### config.mk
export PLATFORM = asap7
export DESIGN_NAME = servo_pulse_gen_flat
export DESIGN_NICKNAME = d
export VERILOG_FILES = /design/src/rtl/servo_pulse_gen_if.sv /design/src/rtl/servo_pulse_gen.sv /design/src/flat_wrapper.sv
export SDC_FILE = /design/constraint.sdc
export NUM_CORES = 1
export LEC_CHECK = 0
export BUFFER_PORTS_ARGS = -buffer_cell BUFx2_ASAP7_75t_R
export CAP_MARGIN = 20
export CELL_PAD_IN_SITES_DETAIL_PLACEMENT = 1
export CELL_PAD_IN_SITES_GLOBAL_PLACEMENT = 2
export CORE_ASPECT_RATIO = 1.2
export CORE_MARGIN = 1
export CORE_UTILIZATION = 32
export CORNER = BC
export CTS_CLUSTER_DIAMETER = 25
export DETAILED_ROUTE_END_ITERATION = 8
export MAX_ROUTING_LAYER = M5
export PLACE_DENSITY = 0.72
export SLEW_MARGIN = 20
export SYNTH_ARGS = -nofsm -noshare
export SYNTH_HDL_FRONTEND = slang
export SYNTH_SLANG_ARGS = --single-unit
### constraint.sdc
# times in ps, capacitances in fF
create_clock -name sys_clk -period 380 [get_ports sys_clk]
set_clock_uncertainty 5 [all_clocks]
set_input_delay 38 -clock sys_clk [delete_from_list [all_inputs] [get_ports sys_clk]]
set_output_delay 38 -clock sys_clk [all_outputs]
set_load 5 [all_outputs]
### src/rtl/servo_pulse_gen_if.sv
// servo_pulse_gen_if: control and output bundle for servo_pulse_gen.
//   enable      run frames when high
//   wr_en       width write strobe, one cycle per write
//   wr_chan     target channel of the write
//   wr_width    new pulse width in sys_clk cycles
//   pulse       registered per-channel pulse outputs
//   frame_start one-cycle strobe at phase 0 of channel 0
// master: register-decode side. slave: the pulse generator.
interface servo_pulse_gen_if #(
  parameter int unsigned CHANNELS = 2,
  parameter int unsigned CNT_W    = 19,
  parameter int unsigned CH_W     = 1
) ();
  logic                enable;
  logic                wr_en;
  logic [CH_W-1:0]     wr_chan;
  logic [CNT_W-1:0]    wr_width;
  logic [CHANNELS-1:0] pulse;
  logic                frame_start;

  modport master (
    output enable, wr_en, wr_chan, wr_width,
    input  pulse, frame_start
  );

  modport slave (
    input  enable, wr_en, wr_chan, wr_width,
    output pulse, frame_start
  );
endinterface

### src/rtl/servo_pulse_gen.sv
// servo_pulse_gen: multi-channel periodic pulse generator (servos, sonar strobes).
// A shared frame counter runs 0..PERIOD-1 while enabled. Each channel has a
// double-buffered width: writes land in shadow, and active picks shadow up at
// the channel's last phase (or every cycle while disabled), so a new width
// never cuts a pulse short.
// Ports:
//   sys_clk  clock
//   rst      asynchronous active-high reset
//   bus      servo_pulse_gen_if slave (enable, wr_en/wr_chan/wr_width in;
//            pulse/frame_start out, both registered)
// Optional feature: define SERVO_PULSE_GEN_STAGGER_EN to offset channel c by
// c*(PERIOD/CHANNELS) cycles so channels do not rise together.
module servo_pulse_gen #(
  parameter int unsigned CHANNELS   = 2,
  parameter int unsigned PERIOD     = 500000,
  parameter int unsigned CNT_W      = 19,
  parameter int unsigned DEFAULT_PW = 75000,
  parameter int unsigned CH_W       = 1
) (
  input logic                sys_clk,
  input logic                rst,
  servo_pulse_gen_if.slave   bus
);

  localparam logic [CNT_W-1:0] PerW   = CNT_W'(PERIOD);
  localparam logic [CNT_W-1:0] LastW  = CNT_W'(PERIOD - 1);
  localparam logic [CNT_W-1:0] RstPw  = (DEFAULT_PW > PERIOD) ? PerW : CNT_W'(DEFAULT_PW);
`ifdef SERVO_PULSE_GEN_STAGGER_EN
  localparam int unsigned      Step   = PERIOD / CHANNELS;
`endif

  logic [CNT_W-1:0]    cnt_q, cnt_d;
  logic [CNT_W-1:0]    shadow_q [CHANNELS];
  logic [CNT_W-1:0]    shadow_d [CHANNELS];
  logic [CNT_W-1:0]    active_q [CHANNELS];
  logic [CNT_W-1:0]    active_d [CHANNELS];
  logic [CNT_W-1:0]    ph       [CHANNELS];
  logic [CNT_W-1:0]    wr_clamped;
  logic [CHANNELS-1:0] pulse_q, pulse_d;
  logic                frame_start_q, frame_start_d;

  always_comb begin
    wr_clamped    = (bus.wr_width > PerW) ? PerW : bus.wr_width;
    cnt_d         = '0;
    if (bus.enable) begin
      cnt_d = (cnt_q == LastW) ? '0 : cnt_q + CNT_W'(1);
    end
    frame_start_d = bus.enable && (cnt_q == '0);
    pulse_d       = '0;

    for (int c = 0; c < CHANNELS; c++) begin
`ifdef SERVO_PULSE_GEN_STAGGER_EN
      // (cnt - off) mod PERIOD without a divider; off < PERIOD always.
      if (cnt_q >= CNT_W'(c * Step)) begin
        ph[c] = cnt_q - CNT_W'(c * Step);
      end else begin
        ph[c] = cnt_q + (PerW - CNT_W'(c * Step));
      end
`else
      ph[c] = cnt_q;
`endif
      // Out-of-range wr_chan matches no channel, so the write is dropped.
      shadow_d[c] = (bus.wr_en && (bus.wr_chan == CH_W'(c))) ? wr_clamped : shadow_q[c];
      // shadow_d carries the same-cycle write, giving the copy-point bypass.
      active_d[c] = (!bus.enable || (ph[c] == LastW)) ? shadow_d[c] : active_q[c];
      pulse_d[c]  = bus.enable && (ph[c] < active_q[c]);
    end
  end

  always_ff @(posedge sys_clk or posedge rst) begin
    if (rst) begin
      cnt_q         <= '0;
      pulse_q       <= '0;
      frame_start_q <= 1'b0;
      for (int c = 0; c < CHANNELS; c++) begin
        shadow_q[c] <= RstPw;
        active_q[c] <= RstPw;
      end
    end else begin
      cnt_q         <= cnt_d;
      pulse_q       <= pulse_d;
      frame_start_q <= frame_start_d;
      for (int c = 0; c < CHANNELS; c++) begin
        shadow_q[c] <= shadow_d[c];
        active_q[c] <= active_d[c];
      end
    end
  end

  assign bus.pulse       = pulse_q;
  assign bus.frame_start = frame_start_q;

endmodule

### src/flat_wrapper.sv
// flat-port wrapper written by rule: the top's interface ports become plain ports
module servo_pulse_gen_flat 
#(
  parameter int unsigned CHANNELS   = 2,
  parameter int unsigned PERIOD     = 500000,
  parameter int unsigned CNT_W      = 19,
  parameter int unsigned DEFAULT_PW = 75000,
  parameter int unsigned CH_W       = 1
)
  (sys_clk, rst, bus_enable, bus_wr_en, bus_wr_chan, bus_wr_width, bus_pulse, bus_frame_start);
  servo_pulse_gen_if #(.CHANNELS(CHANNELS), .CNT_W(CNT_W), .CH_W(CH_W)) bus_i ();
  input logic sys_clk;
  input logic rst;
  input wire logic [$bits(bus_i.enable)-1:0] bus_enable;
  input wire logic [$bits(bus_i.wr_en)-1:0] bus_wr_en;
  input wire logic [$bits(bus_i.wr_chan)-1:0] bus_wr_chan;
  input wire logic [$bits(bus_i.wr_width)-1:0] bus_wr_width;
  output wire logic [$bits(bus_i.pulse)-1:0] bus_pulse;
  output wire logic [$bits(bus_i.frame_start)-1:0] bus_frame_start;
  assign bus_i.enable = bus_enable;
  assign bus_i.wr_en = bus_wr_en;
  assign bus_i.wr_chan = bus_wr_chan;
  assign bus_i.wr_width = bus_wr_width;
  assign bus_pulse = bus_i.pulse;
  assign bus_frame_start = bus_i.frame_start;
  servo_pulse_gen #(.CHANNELS(CHANNELS), .PERIOD(PERIOD), .CNT_W(CNT_W), .DEFAULT_PW(DEFAULT_PW), .CH_W(CH_W)) u_core (.sys_clk(sys_clk), .rst(rst), .bus(bus_i));
endmodule
==> results of run 1 <==
cell usage in the layout, fill, tap and decap left out, types with 8 or more instances in the layout:
cell type / count
NAND2x1: 40
BUFx2: 30
OAI21x1: 9
NOR2x1: 17
XOR2x2: 14
INVx1: 66
OR2x2: 8
AO21x1: 21
DFFASRHQNx1: 98
AND3x1: 39
BUFx4: 9
AO22x1: 30
AOI22x1: 9
OR5x1: 8
AND2x2: 12
OR4x1: 8
TIEHIx1: 98
OA21x2: 38
synthesized netlist by cell type, drive strengths merged, types with 2 or more instances:
master,instances,area [sq um]
AOI21,4,0.467
OAI22,2,0.292
AO221,4,0.583
OR4,8,0.816
OR5,8,0.933
XOR2,14,2.25
NAND2,40,3.50
AO21,21,1.84
XNOR2,7,1.14
AND4,7,0.714
OAI21,9,1.05
OR3,5,0.452
NOR2,17,1.49
AND2,12,1.05
OA222,2,0.350
OR2,8,0.700
AOI22,9,1.31
OA21,38,3.88
AND3,40,3.51
AO22,30,3.94
BUF,33,2.54
OA211,7,0.816
INV,67,2.93
OA22,3,0.437
DFFASRHQN,98,37.1
MAJ,7,0.919
worst max path at each step:
stage / startpoint / end / slack [ps] / depth (start not counted)
floorplan: rst / u_core.active_q[10] / 45 / 1
global placement: u_core.cnt_q[1] / u_core.active_q[16] / 80 / 6
detailed placement: u_core.cnt_q[1] / u_core.active_q[16] / 76 / 6
CTS: u_core.cnt_q[1] / u_core.active_q[16] / 72 / 6
global route: u_core.cnt_q[1] / u_core.active_q[16] / 62 / 6
finish: u_core.cnt_q[1] / u_core.active_q[15] / 73 / 6
registers in the layout, indices dropped and copies added (netlist names):
signal and cells:
u_core.active_q 38, u_core.shadow_q 38, u_core.cnt_q 19, u_core.bus.pulse 2
u_core.bus.frame_start 1
area by class of cell:
cell class,instances,area share
Clock buffer,11,0.0161
Multi-Input combinational cell,305,0.382
Timing Repair Buffer,38,0.0348
Tie cell,98,0.0497
Tap cell,124,0.0419
Clock inverter,5,0.0107
Inverter,67,0.0342
Sequential cell,98,0.431
worst max-delay path, stage by stage (launching register included):
cell         delay, ps
DFFASRHQNx1         64
OR5x1               51
OR5x1               55
AND2x2              47
BUFx3               38
NAND2x1             13
OA21x2              17
where the power goes:
group | switching, mW | internal (mW)
logic | 0.0848 | 0.0799
clock network | 0.145 | 0.103
registers | 0.0324 | 0.350
stage by stage:
step / power, mW / hold WS (ps) / area [sq um] / setup slack, ps
floorplan: 0.531 / 30.4 / 79.8 / 45.2
global placement: 0.554 / 32.2 / 83.6 / 79.9
detailed placement: 0.556 / 32.6 / 83.6 / 76.3
CTS: 0.801 / 2.26 / 86.2 / 72.4
global route: 0.825 / 0.403 / 86.2 / 62.4
finish: 0.795 / -1.35 / 86.2 / 73.3
per-layer routing:
| metal | vias up | wire [um] |
|---|---|---|
| M1 | 1849 | - |
| M7 | - | 0 |
| M3 | 163 | 783 |
| M6 | 0 | 0 |
| M2 | 2855 | 662 |
| M5 | 0 | 30 |
| M4 | 20 | 71 |
logic make-up (layout without fill, tap and decap cells):
logic type               count (synthesis)  after routing
buffers and inverters                  100            121
adder cells (fa/ha/maj)                  7              7
other                                    1             98
AO/OA/AOI/OAI                          131            131
AND/OR/NAND/NOR                        146            146
flip-flops                              98             98
XOR/XNOR                                21             21
repair_timing:
action,in CTS,in global routing
resized for setup,0,0
hold buffers,4,0
endpoints found under the hold margin,7,0
==> run metrics, run 1 <==
via density per instance 6.55; FF+latch area 37.1 sq um; IO buf count 26; # IOs 27; CTS buffer count 9; Avg Inst Size Synth 0.150 sq um; hold_ws -1.35 ps; post-synthesis xor/xnor area fraction 0.0447; grt M3 use 0.127; Area growth, synth to finish 14.1%; CTS tree done; Synth Register Bits 98; YS warnings 1; CTS root buffer BUFx4; async set-reset flop share out of synthesis 1.00; Routed Antenna Nets 0; adder-cell area share of the yosys netlist 0.0122; RSZ-0062 raised after global routing false; GRT Util Overall 0.0825; multi-input logic area 32.9 sq um; WL/cell 2.08 um; GR Overflow Total 0; Sink Count 98; die span in y 18.8 um; gr busiest metal M2; Rows 62; r2r startpoint u_core.cnt_q[1]; largest family of logic cells by synthesized area compound AO/OA/AOI/OAI gates; Tmin final 307 ps; hold crit path type in -> async; share of layout cells above drive strength 1 0.251; vias in the first global route 4,615; post-route insts no fill 746; GPL Wtd Cong 0.540; clock-pin slew on the worst setup and hold paths 23 ps; WP data required 413 ps; synthesized area 75.6 sq um; TNS Setup 0 ps; DR vias 4,887; M4 Track Usage GR 0.0122; die area 302 sq um; leakage 38.7 nW; Pre-antenna DRT Iters 4; P per Cell Area 9220 nW/um^2; Final Hold Viols 3; postcts setup bufs 0; M2 Use GR 0.153; fmax 3260 MHz; chip width 16.0 um; nets 641; worst-margin pin slew 140 ps; core area 234 sq um; first-pass GRT wire length 2480 um; CTS max path bufs 2; Final Util 0.368; Critical Path Sink Type register; CP Class reg -> reg; violated checks hold timing; DRC viols 0; Gate Count Post-Synth 504; simple-gate share of the synthesized area 0.176; most used flip-flop cell after synthesis DFFASRHQNx1; status finished with violations; Crit Reg-Reg Endpoint u_core.active_q[15]; Fillers 1,343; Total Routed Length 1550 um; Reg2Reg Depth 6; Final setup violation count 0; Initial Util 0.323; Slew HR 0.563; Placed Cells 726; Worst VDD drop 2980 uV; post-synthesis sequential area ratio 0.491; Clock Latency Late Sink 51 ps; Max Fanout on Critical Path 22; Worst EP arrival 340 ps; fin crit share 0.807; max-slew violation count 0; DP HPWL 1170 um; largest net degree at the start of global routing 34; Setup crit start kind register; ant diodes 0; post-synth cell types 36; H-tree depth 3; Max Cap Violations 0; Worst R2R Setup Slack 73 ps; DRT iter0 DRCs 148; compound-gate portion of the synthesized area 0.203
(Power assumes the default switching activity.)
==> inputs of run 2 (changes only) <==
==> constraint.sdc (replaced) <==
# times in ps, capacitances in fF
create_clock -name sys_clk -period 290 [get_ports sys_clk]
set_clock_uncertainty 5 [all_clocks]
set_input_delay 29 -clock sys_clk [delete_from_list [all_inputs] [get_ports sys_clk]]
set_output_delay 29 -clock sys_clk [all_outputs]
set_load 5 [all_outputs]
==> run 2 against run 1 <==
The run now ends clean. Sequential power rose by 31%. Cell area up 2.9%. Combinational power is 37% higher. Die area did not move. Count of clock-buffer cells in the layout stayed put. Non-clock buffer count grew 37.
==> run metrics, run 2 (synthesized netlist as in run 1, its figures left out) <==
status finished clean; P per Cell Area 11,500 nW/um^2; core area 234 sq um; CTS buffer count 9; largest net degree at the start of global routing 43; clock-pin slew on the worst setup and hold paths 22 ps; DR vias 5,130; H-tree depth 3; Finished Cell Area 88.7 sq um; clock network fraction of total power 0.287; RSZ-0062 raised after global routing false; max-slew violation count 0; ant diodes 0; Initial Util 0.323; hold_buf cts 23; hold crit path type in -> reg; Net Sw Power 0.342 mW; postcts setup bufs 0; Worst VDD drop 3100 uV; DRT iter0 DRCs 121; Reg power frac 0.491; most frequent cells in the layout DFFASRHQNx1 (98), TIEHIx1 (98), INVx1 (66), BUFx2 (50), NAND2x1 (40); DRC viols 0; Gate power share 0.221; Fillers 1,371; die span in y 18.8 um; PostCTS Resize Cnt 0; Power Internal 0.677 mW; Reg2Reg Depth 6; Rows 62; switching power share of the total 0.336; nets 678; CTS root buffer BUFx4; dpl cell area 85.2 sq um; fin crit share 0.880; Routed Antenna Nets 0; Max Fanout on Critical Path 6; Final Hold Viols 0; chip width 16.0 um; Critical Path Sink Type register; GPL Wtd Cong 0.535; DP HPWL 1190 um; Clock Latency Late Sink 52 ps; share of layout cells above drive strength 1 0.293; Hold Path Depth 3; die area 302 sq um; Crit Reg-Reg Endpoint u_core.cnt_q[15]; # IOs 27; fmax 3920 MHz; Final setup violation count 0; Worst EP arrival 289 ps; Sink Count 98; largest registers u_core.active_q (38), u_core.shadow_q (38), u_core.cnt_q (19); GR Overflow Total 0; IO buf count 26; vias in the first global route 4,924; Slew HR 0.716; post-route insts no fill 783; hold_ws 3.26 ps; min-delay src bus_wr_width[18]; Setup crit start kind register; GRT Util Overall 0.0868; Pre-antenna DRT Iters 3; WL/cell 2.05 um; Area growth, synth to finish 17.4%; WHS Endpoint u_core.shadow_q[18]; CP Class reg -> reg; Placed Cells 744; CTS tree done; CTS max path bufs 2; via density per instance 6.55; Max Cap Violations 0; leakage 41.7 nW; first-pass GRT wire length 2580 um; TNS Setup 0 ps; r2r startpoint u_core.cnt_q[4]; Total Routed Length 1600 um; worst-margin pin slew 91.0 ps; Worst R2R Setup Slack 35 ps; Tmin final 255 ps; WP data required 324 ps
==> run 2: power by group through the flow <==
stage	combinational [mW]	sequential [mW]	clock, mW
4_1_cts	0.226	0.501	0.297
3_5_place_dp	0.219	0.513	0
3_3_place_gp	0.216	0.512	0
6_report	0.226	0.500	0.292
5_1_grt	0.238	0.504	0.309
2_1_floorplan	0.186	0.508	0
==> run 2: cell type report <==
class                           count  area (sq um)  share of cell area
Tap cell                          124          3.62              0.0408
Timing Repair Buffer               75          5.96              0.0672
Sequential cell                    98          37.1               0.419
Tie cell                           98          4.29              0.0483
Clock inverter                      5         0.656             0.00740
Clock buffer                       11          1.17              0.0131
Inverter                           67          2.95              0.0332
Multi-Input combinational cell    305          32.9               0.371
==> run 2: critical path: stages, from the launching register on <==
cell	delay [ps]
DFFASRHQNx1	58
OR5x1	43
OR5x1	38
OR4x1	36
OR3x2	32
OAI21x1	10
AND3x2	22
==> run 2: how the worst max path moves through the flow <==
| stage | start | end | slack (ps) | cells after the start |
|---|---|---|---|---|
| 5_1_grt | u_core.cnt_q[4] | u_core.cnt_q[17] | 30 | 7 |
| 3_3_place_gp | u_core.cnt_q[4] | u_core.cnt_q[17] | 41 | 7 |
| 2_1_floorplan | u_core.cnt_q[3] | u_core.cnt_q[15] | 23 | 7 |
| 6_report | u_core.cnt_q[4] | u_core.cnt_q[15] | 35 | 6 |
| 4_1_cts | u_core.cnt_q[4] | u_core.cnt_q[15] | 35 | 6 |
| 3_5_place_dp | u_core.cnt_q[4] | u_core.cnt_q[15] | 38 | 6 |
==> run 2: routing by layer <==
layer	wire length, um	track usage	share of wire	up-vias
M3	821	0.138	0.51	183
M1	-	-	-	1923
M4	72	0.00977	0.045	23
M6	0	-	0	0
M5	33	0.0215	0.021	0
M2	677	0.156	0.42	3001
M7	0	-	0	-
==> run 2: metrics by stage <==
step           power, mW  setup WS, ps  utilization
6_report            1.02          34.7        0.379
4_1_cts             1.02          35.2        0.379
3_5_place_dp       0.731          38.4        0.364
2_1_floorplan      0.694          22.8            -
5_1_grt             1.05          29.8        0.379
3_3_place_gp       0.727          41.4        0.364
